**config.mk**
```make
export PLATFORM = ihp-sg13g2
export DESIGN_NAME = bt656_rx
export DESIGN_NICKNAME = d
export VERILOG_FILES = /design/src/rtl/bt656_pkg.sv /design/src/rtl/bt656_xy_decode.sv /design/src/rtl/bt656_rx.sv
export SDC_FILE = /design/constraint.sdc
export NUM_CORES = 1
export LEC_CHECK = 0
export BUFFER_PORTS_ARGS = -buffer_cell sg13g2_buf_2
export CORE_MARGIN = 35
export CORE_UTILIZATION = 35
export CTS_CLUSTER_DIAMETER = 40
export DETAILED_ROUTE_END_ITERATION = 10
export HOLD_SLACK_MARGIN = 0.03
export PLACE_DENSITY = 0.52
export SYNTH_ARGS = -nofsm -noshare
export SYNTH_HDL_FRONTEND = slang
export SYNTH_SLANG_ARGS = --single-unit
```
**constraint.sdc**
```tcl
create_clock -name i_SysClock -period 4.4 [get_ports i_SysClock]
set_input_delay 0.88 -clock i_SysClock [delete_from_list [all_inputs] [get_ports i_SysClock]]
set_output_delay 0.88 -clock i_SysClock [all_outputs]
set_load 0.01 [all_outputs]
```
**src/rtl/bt656_pkg.sv**
```systemverilog
// bt656_pkg: shared definitions for the BT.656 receiver.
// Holds the preamble FSM encoding, the XY protection-bit function
// and the byte-position constants used on o_ByteSel.
package bt656_pkg;

  typedef enum logic [2:0] {
    PRE_HUNT   = 3'd0,
    PRE_FF     = 3'd1,
    PRE_Z1     = 3'd2,
    PRE_Z2     = 3'd3,
    PRE_XY     = 3'd4,
    PRE_ACTIVE = 3'd5
  } pre_state_t;

  localparam logic [7:0] BYTE_FF = 8'hFF;
  localparam logic [7:0] BYTE_00 = 8'h00;

  localparam logic [1:0] SEL_CB = 2'd0;
  localparam logic [1:0] SEL_Y0 = 2'd1;
  localparam logic [1:0] SEL_CR = 2'd2;
  localparam logic [1:0] SEL_Y1 = 2'd3;

  // Protection bits {P3,P2,P1,P0} carried in XY[3:0] for a given F/V/H.
  function automatic logic [3:0] xy_parity(input logic f, input logic v, input logic h);
    return {v ^ h, f ^ h, f ^ v, f ^ v ^ h};
  endfunction

endpackage

```
**src/rtl/bt656_xy_decode.sv**
```systemverilog
// bt656_xy_decode: combinational check of a BT.656 XY timing byte.
// Build macro BT656_RX_HAMMING_CORRECT_EN enables single-bit correction
// of XY[6:0]; without it any protection mismatch marks the code invalid.
// A cleared XY[7] always marks the code invalid.
module bt656_xy_decode
  import bt656_pkg::*;
(
  input  logic [7:0] xy,
  output logic       f,
  output logic       v,
  output logic       h,
  output logic       valid
);

  logic [3:0] syndrome;

  // Syndrome: received protection bits against those implied by the received F/V/H.
  always_comb begin
    syndrome = xy[3:0] ^ xy_parity(xy[6], xy[5], xy[4]);
  end

`ifdef BT656_RX_HAMMING_CORRECT_EN
  // Weight-1 syndromes are a flipped protection bit, weight-3 ones name the flipped
  // F/V/H bit, and any other non-zero pattern is a multi-bit error.
  always_comb begin
    f     = xy[6];
    v     = xy[5];
    h     = xy[4];
    valid = xy[7];
    case (syndrome)
      4'b0000, 4'b1000, 4'b0100, 4'b0010, 4'b0001: valid = xy[7];
      4'b0111: f = ~xy[6];
      4'b1011: v = ~xy[5];
      4'b1101: h = ~xy[4];
      default: valid = 1'b0;
    endcase
  end
`else
  // Without correction a code is only usable when every protection bit matches.
  always_comb begin
    f     = xy[6];
    v     = xy[5];
    h     = xy[4];
    valid = xy[7] && (syndrome == 4'b0000);
  end
`endif

endmodule

```
**src/rtl/bt656_rx.sv**
```systemverilog
// bt656_rx: BT.656 byte-stream receiver.
// Finds FF 00 00 XY timing codes, extracts F/V/H, forwards active-video bytes
// with their Cb/Y/Cr/Y position, counts lines per field, tracks lock and
// flags bad codes and wrong active-line lengths.
// Build macro BT656_RX_HAMMING_CORRECT_EN turns on single-bit XY correction.
module bt656_rx
  import bt656_pkg::*;
#(
  parameter int HACT_PIXELS = 1440,
  parameter int LOCK_CODES  = 2
) (
  input  logic        i_SysClock,
  input  logic        i_Reset,
  input  logic        i_DataValid,
  input  logic [7:0]  i_Data,
  output logic [7:0]  o_ActiveData,
  output logic        o_ActiveValid,
  output logic [1:0]  o_ByteSel,
  output logic        o_Fsignal,
  output logic        o_Vsignal,
  output logic        o_Hsignal,
  output logic        o_FieldStart,
  output logic [10:0] o_LineCount,
  output logic        o_Locked,
  output logic        o_ParityErr,
  output logic        o_LenErr
);

  localparam logic [11:0] HACT_LEN = 12'(HACT_PIXELS);
  localparam logic [7:0]  LOCK_LEN = 8'(LOCK_CODES);
  localparam logic [11:0] CNT_MAX  = 12'hFFF;

  pre_state_t  state;
  pre_state_t  state_next;

  logic        dec_f;
  logic        dec_v;
  logic        dec_h;
  logic        dec_valid;

  logic        code_seen;
  logic        code_ok;
  logic        code_bad;
  logic        sav_start;
  logic        eav_seen;
  logic        active_byte;
  logic        run_end;

  logic [11:0] byte_cnt;
  logic [1:0]  sel_cnt;
  logic        run_pending;
  logic [7:0]  lock_cnt;
  logic [7:0]  lock_inc;

  bt656_xy_decode u_xy_decode (
    .xy    (i_Data),
    .f     (dec_f),
    .v     (dec_v),
    .h     (dec_h),
    .valid (dec_valid)
  );

  // State register for preamble detection and the active-video run.
  always_ff @(posedge i_SysClock) begin
    if (i_Reset) begin
      state <= PRE_HUNT;
    end else begin
      state <= state_next;
    end
  end

  // Next state: advance only on accepted bytes; a stray 0xFF always restarts the preamble.
  always_comb begin
    state_next = state;
    if (i_DataValid) begin
      case (state)
        PRE_HUNT, PRE_XY: begin
          state_next = (i_Data == BYTE_FF) ? PRE_FF : PRE_HUNT;
        end
        PRE_FF: begin
          if (i_Data == BYTE_00) begin
            state_next = PRE_Z1;
          end else if (i_Data == BYTE_FF) begin
            state_next = PRE_FF;
          end else begin
            state_next = PRE_HUNT;
          end
        end
        PRE_Z1: begin
          if (i_Data == BYTE_00) begin
            state_next = PRE_Z2;
          end else if (i_Data == BYTE_FF) begin
            state_next = PRE_FF;
          end else begin
            state_next = PRE_HUNT;
          end
        end
        PRE_Z2: begin
          if (!dec_valid) begin
            state_next = PRE_HUNT;
          end else if (!dec_h && !dec_v) begin
            state_next = PRE_ACTIVE;
          end else begin
            state_next = PRE_XY;
          end
        end
        PRE_ACTIVE: begin
          state_next = (i_Data == BYTE_FF) ? PRE_FF : PRE_ACTIVE;
        end
        default: begin
          state_next = PRE_HUNT;
        end
      endcase
    end
  end

  // Per-byte events derived from the current state and the accepted byte.
  always_comb begin
    code_seen   = i_DataValid && (state == PRE_Z2);
    code_ok     = code_seen && dec_valid;
    code_bad    = code_seen && !dec_valid;
    sav_start   = code_ok && !dec_h && !dec_v;
    eav_seen    = code_ok && dec_h;
    active_byte = i_DataValid && (state == PRE_ACTIVE) && (i_Data != BYTE_FF);
    run_end     = i_DataValid && (state == PRE_ACTIVE) && (i_Data == BYTE_FF);
    lock_inc    = (lock_cnt < LOCK_LEN) ? lock_cnt + 8'd1 : lock_cnt;
  end

  // Active byte forwarding, position tracking and saturating run length.
  always_ff @(posedge i_SysClock) begin
    if (i_Reset) begin
      o_ActiveData  <= 8'd0;
      o_ActiveValid <= 1'b0;
      o_ByteSel     <= SEL_CB;
      sel_cnt       <= SEL_CB;
      byte_cnt      <= 12'd0;
    end else begin
      o_ActiveValid <= 1'b0;
      if (sav_start) begin
        sel_cnt  <= SEL_CB;
        byte_cnt <= 12'd0;
      end
      if (active_byte) begin
        sel_cnt  <= sel_cnt + 2'd1;
        byte_cnt <= (byte_cnt == CNT_MAX) ? byte_cnt : byte_cnt + 12'd1;
        if (o_Locked) begin
          o_ActiveData  <= i_Data;
          o_ActiveValid <= 1'b1;
          o_ByteSel     <= sel_cnt;
        end
      end
    end
  end

  // Remember that an active run just ended so the following EAV can judge its length.
  always_ff @(posedge i_SysClock) begin
    if (i_Reset) begin
      run_pending <= 1'b0;
      o_LenErr    <= 1'b0;
    end else begin
      o_LenErr <= 1'b0;
      if (run_end) begin
        run_pending <= 1'b1;
      end
      if (code_seen || (i_DataValid && state_next == PRE_HUNT)) begin
        run_pending <= 1'b0;
      end
      if (eav_seen && run_pending && (byte_cnt != HACT_LEN)) begin
        o_LenErr <= 1'b1;
      end
    end
  end

  // Timing flags, field start detection and line counting from valid codes.
  always_ff @(posedge i_SysClock) begin
    if (i_Reset) begin
      o_Fsignal    <= 1'b0;
      o_Vsignal    <= 1'b1;
      o_Hsignal    <= 1'b1;
      o_FieldStart <= 1'b0;
      o_LineCount  <= 11'd0;
    end else begin
      o_FieldStart <= 1'b0;
      if (code_ok) begin
        o_Fsignal <= dec_f;
        o_Vsignal <= dec_v;
        o_Hsignal <= dec_h;
      end
      if (eav_seen) begin
        if (dec_f != o_Fsignal) begin
          o_FieldStart <= 1'b1;
          o_LineCount  <= 11'd0;
        end else begin
          o_LineCount  <= o_LineCount + 11'd1;
        end
      end
    end
  end

  // Lock tracking: count consecutive good codes, drop everything on a bad one.
  always_ff @(posedge i_SysClock) begin
    if (i_Reset) begin
      lock_cnt    <= 8'd0;
      o_Locked    <= 1'b0;
      o_ParityErr <= 1'b0;
    end else begin
      o_ParityErr <= 1'b0;
      if (code_bad) begin
        lock_cnt    <= 8'd0;
        o_Locked    <= 1'b0;
        o_ParityErr <= 1'b1;
      end else if (code_ok) begin
        lock_cnt <= lock_inc;
        o_Locked <= (lock_inc >= LOCK_LEN);
      end
    end
  end

endmodule

```
==> metrics.csv, run 1 <==
stage;metric;value;unit
cells_and_area;FF/Latch Area;2400;sq um
worst_setup_path;Setup crit end;o_LineCount[4];
power_and_ir_drop;Clock power frac;0.226;
die;core area;13600;sq um
power_and_ir_drop;switching share of power;0.156;
drt;via/cell ratio;5.65;
worst_setup_path;Setup crit start kind;primary input;
worst_setup_path;cell depth of the worst flop-to-flop path;7;
power_and_ir_drop;Int Pwr;0.000689;W
die;die area;36000;sq um
timing;Fin. Hold Viols;0;
timing;fmax;440;MHz
logic_synthesis;synthesized area;5020;sq um
worst_setup_path;Worst EP required;4.52;ns
timing;clock skew;0.00622;ns
cells_and_area;# fillers;856;
job;max cap viols;0;
timing;max-fanout violation count;0;
timing;Slew HR;0.858;
logic_synthesis;post-synthesis register bit count;49;
power_and_ir_drop;combinational share of power;0.043;
worst_setup_path;Worst EP arrival;2.40;ns
timing;Tmin final;2.27;ns
logic_synthesis;Syn Inst Count;324;
logic_synthesis;sequential area share after synthesis;0.478;
power_and_ir_drop;Pleak;499;nW
die;Die X;190;microns
clock_network;Setup Fix Bufs, Post-CTS;0;
worst_setup_path;reg2reg start;state[0];
die;row count;30;
die;Top Ports;40;
cells_and_area;fraction of layout cells with a size suffix above 1;0.131;
drt;drt drc;0;
die;Die H;190;microns
cells_and_area;area of the multi-input gates;2340;sq um
logic_synthesis;Main synth FF type;dfrbpq_1;
run_status;status;finished, final reports clean;
clock_network;cts repair resizes;0;
drt;drt total wl;10.3;mm
timing;RSZ-0062 raised after global routing;false;
worst_setup_path;Setup crit end kind;flop;
die;Starting Density;0.370;
clock_network;CTS buffer count;9;
clock_network;Clock Sinks;49;
clock_network;CTS max path bufs;2;
clock_network;hold_buf cts;0;
power_and_ir_drop;pwr dens;141;nW/um^2
worst_setup_path;Reg2Reg Setup Slack;2.73;ns
grt;first-pass GRT wire length;16.2;mm
drt;Initial DRC Count;112;
timing;count of pins over their slew limit;0;
worst_setup_path;critical path class;primary input to flop;
timing;Total Neg Setup Slack;0;ns
worst_setup_path;Worst setup startpoint;i_Data[6];
drt;drt first pass iters;4;
place;GPL Wtd Cong;0.492;
place;Post-DP HPWL;8.13;mm
clock_network;Worst-Skew Late Latency;0.24;ns
logic_synthesis;Cell variety after synth;35;
worst_hold_path;type of the most critical hold path;flop to flop;
cells_and_area;Area growth syn-to-layout;15.7;%
power_and_ir_drop;Net Sw Power;0.000128;W
grt;vias in the first global route;2519;
die;n_taps;0;
drt;antenna-violating nets left;0;
worst_setup_path;critical path fanouts, max;8;
timing;Setup Viol. Count Final;0;
grt;initial antenna violation count;0;
cells_and_area;antenna diode count;0;
clock_network;H-tree depth;3;
grt;gr usage total;0.0388;
grt;total gr overflow;0;
clock_network;Reg clk slew, reported paths;0.05;ns
logic_synthesis;Ys Warns;1;
grt;largest net degree at the start of global routing;9;
worst_setup_path;reg-to-reg critical path endpoint;o_LineCount[4];
logic_synthesis;Synth Area per Inst;15.5;sq um
place;number of buffers added on ports;39;
timing;fin crit share;0.516;
timing;post-route worst setup slack;2.13;ns
clock_network;clk root buf;buf_4;
power_and_ir_drop;Sequential Power Share;0.731;
power_and_ir_drop;maximum VDD drop;0.00169;V
drt;routed len/inst;24.2;microns
clock_network;TritonCTS clock tree;built;
cells_and_area;commonest cells after routing, fill and taps aside;dfrbpq_1, tiehi, a21oi_1, buf_2, nand2_1;
timing;Least-Margin Pin Slew;0.355;ns
cells_and_area;Layout Nets;432;
place;pre-CTS setup slack;1.87;ns
drt;via count;2406;
==> cells in the mapped netlist (2+ instances only) <==
master | instances | share of area
nand2b_1 | 11 | 0.020
nand3_1 | 20 | 0.036
buf_2 | 5 | 0.0090
buf_4 | 2 | 0.0058
and2_1 | 8 | 0.014
a21o_1 | 3 | 0.0076
xnor2_1 | 3 | 0.0087
o21ai_1 | 15 | 0.027
or2_1 | 8 | 0.014
nand4_1 | 11 | 0.024
and3_1 | 2 | 0.0051
nand2_1 | 33 | 0.048
nor2b_1 | 4 | 0.0072
nor2_1 | 31 | 0.045
or4_1 | 3 | 0.0087
nor4_2 | 3 | 0.013
nor3_1 | 23 | 0.042
dfrbpq_1 | 49 | 0.48
a21oi_1 | 40 | 0.072
nand3b_1 | 4 | 0.010
xor2_1 | 4 | 0.012
buf_1 | 10 | 0.014
or3_1 | 2 | 0.0051
mux2_2 | 3 | 0.012
a22oi_1 | 5 | 0.011
nor4_1 | 4 | 0.0087
inv_1 | 10 | 0.011
==> power by group through the flow <==
stage / Clock, W / Combinational, W / Sequential, W
6_report: 0.000184 / 0.0000354 / 0.000598
5_1_grt: 0.000210 / 0.0000398 / 0.000596
4_1_cts: 0.000194 / 0.0000349 / 0.000597
3_5_place_dp: 0 / 0.0000349 / 0.000606
3_3_place_gp: 0 / 0.0000344 / 0.000606
2_1_floorplan: 0 / 0.0000262 / 0.000606
==> area by class of cell <==
class | count | share of cell area
multi-input combinational | 245 | 0.403
clock buffer | 9 | 0.0225
tie | 49 | 0.0613
timing repair buffer | 57 | 0.0835
sequential | 49 | 0.414
clock inverter | 7 | 0.00656
inverter | 10 | 0.00938
==> registers in the layout, summed over array words and instances, names as in the netlist <==
signal         count
o_Hsignal          1
state              3
o_Vsignal          1
byte_cnt          12
o_Locked           1
lock_cnt           2
run_pending        1
o_LenErr           1
o_ParityErr        1
o_ByteSel          2
o_ActiveData       8
o_FieldStart       1
sel_cnt            2
o_ActiveValid      1
o_Fsignal          1
o_LineCount       11
==> critical path: stages <==
cell and delay (ns):
buf_2 0.12, xor2_1 0.18, mux2_2 0.24, nor4_2 0.25
nand3_1 0.33, buf_1 0.18, nor3_1 0.12, or2_1 0.09
==> cell families after synthesis <==
logic type / Yosys count / synth area share
AO/OA/AOI/OAI: 64 / 0.121
AND/OR/NAND/NOR: 170 / 0.310
buffers and inverters: 29 / 0.0539
flip-flops: 49 / 0.478
other: 1 / 0.00145
multiplexers: 4 / 0.0155
XOR/XNOR: 7 / 0.0202
==> how the worst min path moves through the flow <==
stage / start / endpoint / slack [ns] / depth (start not counted)
5_1_grt: o_ActiveData[5] / o_ActiveData[5] / 0.33 / 2
2_1_floorplan: run_pending / o_LenErr / 0.26 / 2
6_report: o_ActiveData[2] / o_ActiveData[2] / 0.30 / 2
3_5_place_dp: lock_cnt[1] / lock_cnt[1] / 0.29 / 2
4_1_cts: lock_cnt[1] / lock_cnt[1] / 0.30 / 2
3_3_place_gp: o_ActiveData[7] / o_ActiveData[7] / 0.29 / 2
==> metrics by stage <==
step / std cells / power, W / area (sq um) / hold slack [ns] / utilization
floorplan: 372 / 0.000632 / 5370 / 0.259 / -
global placement: 410 / 0.000641 / 5640 / 0.289 / 0.416
detailed placement: 410 / 0.000641 / 5640 / 0.288 / 0.416
CTS: 426 / 0.000826 / 5800 / 0.303 / 0.428
global route: 426 / 0.000846 / 5800 / 0.328 / 0.428
finish: 426 / 0.000817 / 5800 / 0.304 / 0.428
==> per-layer routing <==
metal   wire [microns]  vias up  global-route usage  share of wire
Metal1               -     1324                   -              -
Metal2            5310     1071              0.0878           0.51
Metal3            4950       11              0.0691           0.48
Metal4              59        0                   0         0.0057
Metal5               0        -                   0              0
No activity file was read; power rests on OpenSTA's default activity.
==> run 2, diff against run 1 <==
==> constraint.sdc (replaced) <==
create_clock -name i_SysClock -period 2.3 [get_ports i_SysClock]
set_input_delay 0.46 -clock i_SysClock [delete_from_list [all_inputs] [get_ports i_SysClock]]
set_output_delay 0.46 -clock i_SysClock [all_outputs]
set_load 0.01 [all_outputs]
==> run 2 against run 1 <==
Via count barely moved. Final cell count up 0.47%. Flip-flop and latch count is the same. Register-to-register slack worse by 2.0 ns. Die area stayed put. Highest routed layer unchanged.
==> metrics.csv, run 2 (synthesis gave the netlist of run 1 again) <==
stage;metric;value;unit;change
cells_and_area;antenna diode count;0;;unchanged
clock_network;hold_buf cts;0;;unchanged
worst_hold_path;hold depth;2;;unchanged
clock_network;Worst-Skew Late Latency;0.24;ns;about the same
drt;via/cell ratio;5.62;;was 5.65
grt;total gr overflow;0;;unchanged
worst_setup_path;Setup crit end kind;flop;;unchanged
cells_and_area;commonest cells after routing, fill and taps aside;dfrbpq_1, tiehi, a21oi_1, buf_2, nand2_1;;unchanged
timing;Slew HR;0.864;;was 0.858
timing;Fin. Hold Viols;0;;unchanged
clock_network;CTS buffer count;9;;unchanged
drt;antenna-violating nets left;0;;unchanged
clock_network;H-tree depth;3;;unchanged
cells_and_area;area of the multi-input gates;2340;sq um;unchanged
die;die area;36000;sq um;unchanged
drt;drt first pass iters;5;;was 4
power_and_ir_drop;pwr dens;270;nW/um^2;was 141 nW/um^2
worst_hold_path;type of the most critical hold path;flop to flop;;unchanged
clock_network;Reg clk slew, reported paths;0.05;ns;about the same
timing;Setup Viol. Count Final;0;;unchanged
cells_and_area;FF/Latch Area;2400;sq um;unchanged
cells_and_area;Largest Register;byte_cnt;;unchanged
grt;largest net degree at the start of global routing;9;;unchanged
place;Post-DP HPWL;7.95;mm;was 8.13 mm
die;Die X;190;microns;unchanged
worst_setup_path;Worst EP arrival;1.82;ns;was 2.40 ns
grt;initial antenna violation count;0;;unchanged
drt;drt drc;0;;unchanged
clock_network;clk root buf;buf_4;;unchanged
timing;Least-Margin Pin Slew;0.341;ns;was 0.355 ns
timing;Total Neg Setup Slack;0;ns;unchanged
timing;fin crit share;0.744;;
worst_setup_path;critical path fanouts, max;8;;unchanged
drt;via count;2405;;was 2406
drt;drt total wl;10.2;mm;was 10.3 mm
grt;vias in the first global route;2594;;was 2519
grt;gr usage total;0.0388;;about the same
worst_setup_path;cell depth of the worst flop-to-flop path;8;;was 7
cells_and_area;Area growth syn-to-layout;15.9;%;was 15.7%
drt;Initial DRC Count;81;;was 112
timing;Tmin final;1.71;ns;
grt;first-pass GRT wire length;16.3;mm;was 16.2 mm
die;Starting Density;0.370;;unchanged
clock_network;CTS max path bufs;2;;unchanged
die;Top Ports;40;;unchanged
worst_setup_path;Reg2Reg Setup Slack;0.69;ns;was 2.73 ns
timing;fmax;584;MHz;
place;placed insts;412;;was 410
place;GPL Wtd Cong;0.494;;was 0.492
timing;RSZ-0062 raised after global routing;false;;unchanged
place;number of buffers added on ports;39;;unchanged
worst_setup_path;critical path class;primary input to flop;;unchanged
cells_and_area;Regs by FF count;byte_cnt: 12 flops, o_LineCount: 11 flops, o_ActiveData: 8 flops;;unchanged
clock_network;cts repair resizes;0;;unchanged
die;core area;13600;sq um;unchanged
die;row count;30;;unchanged
cells_and_area;max reg flops;12;;unchanged
power_and_ir_drop;Pleak;492;nW;was 499 nW
worst_hold_path;Hold Crit Start;o_ByteSel[0];;was o_ActiveData[2]
clock_network;Clock Sinks;49;;unchanged
die;Die H;190;microns;unchanged
timing;clock skew;0.00912;ns;was 0.00622 ns
timing;count of pins over their slew limit;0;;unchanged
worst_hold_path;Hold Path End;o_ByteSel[0];;was o_ActiveData[2]
clock_network;TritonCTS clock tree;built;;unchanged
run_status;status;finished, final reports clean;;unchanged
job;max cap viols;0;;unchanged
cells_and_area;post-route non-filler standard cell count;428;;was 426
drt;routed len/inst;23.8;microns;was 24.2 microns
cells_and_area;fraction of layout cells with a size suffix above 1;0.131;;about the same
timing;max-fanout violation count;0;;unchanged
worst_setup_path;Worst EP required;2.41;ns;was 4.52 ns
cells_and_area;# fillers;888;;was 856
die;n_taps;0;;unchanged
power_and_ir_drop;maximum VDD drop;0.00295;V;was 0.00169 V
worst_setup_path;reg-to-reg critical path endpoint;byte_cnt[5];;was o_LineCount[4]
cells_and_area;Layout Nets;434;;was 432
clock_network;Setup Fix Bufs, Post-CTS;0;;unchanged
worst_setup_path;Setup crit start kind;primary input;;unchanged
worst_setup_path;reg2reg start;byte_cnt[2];;was state[0]
run 2: cell types whose count changed in the layout (fill, tap and decap cells not counted), sizes merged:
cell	delta
buf	+2
run 2: layer usage:
metal / part of all wire / up-vias / wire (microns) / global-route usage
Metal2: 0.50 / 1060 / 5060 / 0.0850
Metal3: 0.50 / 22 / 5040 / 0.0714
Metal5: 0 / - / 0 / 0
Metal4: 0.0082 / 0 / 83 / 0
Metal1: - / 1323 / - / -
run 2: how the worst max path moves through the flow:
stage / startpoint / endpoint / slack [ns] / depth (start not counted)
3_3_place_gp: i_Data[6] / o_LineCount[10] / 0.38 / 8
3_5_place_dp: i_Data[6] / byte_cnt[8] / 0.33 / 9
4_1_cts: i_Data[6] / byte_cnt[8] / 0.59 / 9
5_1_grt: i_Data[6] / o_LineCount[4] / 0.48 / 8
2_1_floorplan: i_Data[5] / byte_cnt[7] / 0.71 / 8
6_report: i_Data[6] / o_LineCount[10] / 0.59 / 8
run 2: layout make-up:
| cell class | count | share of cell area |
|---|---|---|
| Clock inverter | 7 | 0.00655 |
| Tie cell | 49 | 0.0611 |
| Inverter | 10 | 0.00935 |
| Clock buffer | 9 | 0.0225 |
| Multi-Input combinational cell | 245 | 0.402 |
| Timing Repair Buffer | 59 | 0.0857 |
| Sequential cell | 49 | 0.413 |
run 2: stage by stage:
step	hold WS, ns	setup WS (ns)	utilization	area (sq um)	total power (W)
after floorplan	0.259	0.706	-	5370	0.00121
after detailed placement	0.291	0.333	0.417	5650	0.00123
after CTS	0.306	0.587	0.429	5820	0.00159
after global placement	0.288	0.385	0.417	5650	0.00123
final	0.300	0.589	0.429	5820	0.00157
after global routing	0.329	0.478	0.429	5820	0.00162
run 2: power breakdown:
| part | switching (W) | internal [W] | total (W) |
|---|---|---|---|
| Clock | 0.000206 | 0.000154 | 0.000361 |
| Sequential | 0.000000487 | 0.00114 | 0.00114 |
| Combinational | 0.0000454 | 0.0000217 | 0.0000671 |
run 2: critical path, stage by stage:
cell and delay [ns]:
buf_2 0.12, xor2_1 0.16, mux2_2 0.24, nor4_2 0.28, nand3_1 0.17, buf_1 0.19, or3_1 0.16, o21ai_1 0.04
==> run 3, diff against run 2 <==
==> constraint.sdc (replaced) <==
create_clock -name i_SysClock -period 1.6 [get_ports i_SysClock]
set_input_delay 0.32 -clock i_SysClock [delete_from_list [all_inputs] [get_ports i_SysClock]]
set_output_delay 0.32 -clock i_SysClock [all_outputs]
set_load 0.01 [all_outputs]
==> run 3 against run 2 <==
Register-to-register slack worse by 0.48 ns. Largest cell class unchanged. Design area up 4.5%. Hold slack worse by 0.016 ns. Global-route usage up 0.11 points. Critical path type is now flop to flop. Highest routed layer unchanged. Largest power group unchanged. First-iteration DRC count up 33%. Final cell count up 7.7%. Combinational power up 65%. Critical endpoint is now byte_cnt[6]. Count of clock-buffer cells in the layout unchanged. Flip-flop and latch count unchanged. Die area unchanged. Utilization up 1.9 points. Via count up 4.7%.
==> metrics.csv, run 3 (synthesis gave the netlist of run 1 again) <==
stage;metric;value;unit;change
clock_network;CTS buffer count;9;;unchanged
cells_and_area;Area growth syn-to-layout;21.1;%;was 15.9%
die;Starting Density;0.370;;unchanged
timing;RSZ-0062 raised after global routing;false;;unchanged
timing;count of pins over their slew limit;0;;unchanged
worst_setup_path;Worst setup startpoint;byte_cnt[0];;was i_Data[6]
drt;Initial DRC Count;108;;was 81
job;max cap viols;0;;unchanged
timing;post-route worst setup slack;0.214;ns;was 0.589 ns
cells_and_area;antenna diode count;0;;unchanged
drt;antenna-violating nets left;0;;unchanged
place;number of buffers added on ports;39;;unchanged
power_and_ir_drop;Clock power frac;0.225;;was 0.230
grt;vias in the first global route;2630;;was 2594
worst_setup_path;CP top delay family;simple AND/OR/NAND/NOR gates;;unchanged
place;GPL Wtd Cong;0.493;;was 0.494
cells_and_area;area of the multi-input gates;2340;sq um;unchanged
timing;fin crit share;0.866;;
die;die area;36000;sq um;unchanged
die;Die X;190;microns;unchanged
drt;WL Metal2;5.27;mm;was 5.06 mm
timing;Setup Viol. Count Final;0;;unchanged
timing;Tmin final;1.39;ns;
worst_setup_path;Worst EP arrival;1.49;ns;was 1.82 ns
worst_setup_path;CP bufs+invs;1;;was 2
cells_and_area;commonest cells after routing, fill and taps aside;dfrbpq_1, tiehi, buf_1, buf_2, a21oi_1;;was dfrbpq_1, tiehi, a21oi_1, buf_2, nand2_1
worst_hold_path;type of the most critical hold path;primary input to flop;;was flop to flop
drt;via/cell ratio;5.46;;was 5.62
die;row count;30;;unchanged
power_and_ir_drop;combinational share of power;0.049;;was 0.043
worst_setup_path;Worst EP required;1.70;ns;was 2.41 ns
clock_network;H-tree depth;3;;unchanged
drt;DR top layer;Metal4;;unchanged
worst_setup_path;critical path fanouts, max;7;;was 8
worst_setup_path;critical path class;flop to flop;;was primary input to flop
grt;first-pass GRT wire length;16.7;mm;was 16.3 mm
place;pre-CTS setup slack;-0.0161;ns;was 0.333 ns
drt;routed len/inst;22.6;microns;was 23.8 microns
die;n_taps;0;;unchanged
drt;Metal3 routed WL;5.01;mm;was 5.04 mm
timing;final hold slack;0.285;ns;was 0.300 ns
worst_setup_path;reg2reg start;byte_cnt[0];;was byte_cnt[2]
drt;drt drc;0;;unchanged
timing;max-fanout violation count;0;;unchanged
timing;Slew HR;0.865;;was 0.864
cells_and_area;Regs by FF count;byte_cnt: 12 flops, o_LineCount: 11 flops, o_ActiveData: 8 flops;;unchanged
grt;total gr overflow;0;;unchanged
cells_and_area;max reg flops;12;;unchanged
worst_setup_path;Critical Path Slowest Stage Cell;dfrbpq_1;;was nor4_2
clock_network;Clock Sinks;49;;unchanged
worst_setup_path;Setup crit start kind;flop;;was primary input
clock_network;TritonCTS clock tree;built;;unchanged
clock_network;hold_buf cts;0;;unchanged
timing;clock skew;0.00370;ns;was 0.00912 ns
grt;largest net degree at the start of global routing;9;;unchanged
worst_hold_path;Hold Crit Start;i_Data[6];;was o_ByteSel[0]
clock_network;Setup Fix Bufs, Post-CTS;0;;unchanged
power_and_ir_drop;Int Pwr;0.00190;W;was 0.00132 W
worst_setup_path;CP cell instances;nand4_1 > nor3_2 > nand4_1 > a22oi_1 > buf_4 > nor2_1 > nor3_1;;was buf_2 > xor2_1 > mux2_2 > nor4_2 > nand3_1 > buf_1 > or3_1 > o21ai_1
place;Post-DP HPWL;8.30;mm;was 7.95 mm
worst_setup_path;CP dominant cell by count;nand4_1;;
timing;Fin. Hold Viols;0;;unchanged
clock_network;clk root buf;buf_4;;unchanged
drt;drt first pass iters;6;;was 5
cells_and_area;FF/Latch Area;2400;sq um;unchanged
die;core area;13600;sq um;unchanged
worst_setup_path;max incr delay on CP;0.25;ns;was 0.28 ns
clock_network;Worst-Skew Late Latency;0.23;ns;was 0.24 ns
clock_network;cts repair resizes;0;;unchanged
power_and_ir_drop;Sequential Power Share;0.726;;was 0.728
power_and_ir_drop;maximum VDD drop;0.00236;V;was 0.00295 V
cells_and_area;fraction of layout cells with a size suffix above 1;0.132;;was 0.131
cells_and_area;Largest Register;byte_cnt;;unchanged
grt;initial antenna violation count;0;;unchanged
timing;Least-Margin Pin Slew;0.339;ns;was 0.341 ns
run_status;status;finished, final reports clean;;unchanged
drt;Metal4 Wirelength;135;microns;was 83 microns
power_and_ir_drop;Pleak;483;nW;was 492 nW
grt;gr usage total;0.0400;;was 0.0388
place;placed insts;445;;was 412
clock_network;Reg clk slew, reported paths;0.05;ns;about the same
clock_network;CTS max path bufs;2;;unchanged
die;Top Ports;40;;unchanged
cells_and_area;Layout Nets;467;;was 434
cells_and_area;# fillers;852;;was 888
power_and_ir_drop;Tot Pwr;0.00226;W;was 0.00157 W
cells_and_area;post-route non-filler standard cell count;461;;was 428
power_and_ir_drop;switching share of power;0.159;;was 0.161
power_and_ir_drop;pwr dens;372;nW/um^2;was 270 nW/um^2
worst_setup_path;Setup crit end kind;flop;;unchanged
power_and_ir_drop;Net Sw Power;0.000359;W;was 0.000252 W
drt;via count;2517;;was 2405
die;Die H;190;microns;unchanged
drt;drt total wl;10.4;mm;was 10.2 mm
timing;fmax;722;MHz;
## run 3: power groups by stage
stage	clock network (W)	logic (W)	registers, W
6_report	0.000509	0.000111	0.00164
5_1_grt	0.000582	0.000123	0.00164
4_1_cts	0.000538	0.000109	0.00164
3_5_place_dp	0	0.000108	0.00167
3_3_place_gp	0	0.000109	0.00167
2_1_floorplan	0	0.0000721	0.00167
## run 3: area by class of cell
class	instances	share of cell area
clock buffers	9	0.0215
clock inverters	7	0.00627
inverters	10	0.00896
multi-input cells	245	0.385
flip-flops and latches	49	0.395
tie cells	49	0.0585
repair buffers	92	0.125
## run 3: worst min-delay path: cells and delay by family
| kind | cells | cell delay [ns] |
|---|---|---|
| AO/OA/AOI/OAI | 1 | 0.05 |
| buffers and inverters | 1 | 0.08 |
| AND/OR/NAND/NOR | 1 | 0.04 |
## run 3: stage by stage
step | TNS [ns] | utilization | instance area [sq um]
after global routing | 0 | 0.448 | 6080
after floorplan | 0 | - | 5370
after CTS | 0 | 0.448 | 6080
after global placement | -0.00240 | 0.436 | 5910
after detailed placement | -0.0423 | 0.436 | 5910
final | 0 | 0.448 | 6080
## run 3: worst paths after layout
path / end / slack (ns) / cells past startpoint
max: byte_cnt[6] / 0.21 / 7
min: o_ActiveData[6] / 0.28 / 3
min reg2reg: o_ByteSel[1] / 0.30 / 2
max reg2reg: byte_cnt[6] / 0.21 / 7
## run 3: per-layer routing
metal,up-vias,GRT usage
Metal2,1094,0.0916
Metal3,27,0.0703
Metal1,1396,-
Metal5,-,0
Metal4,0,0
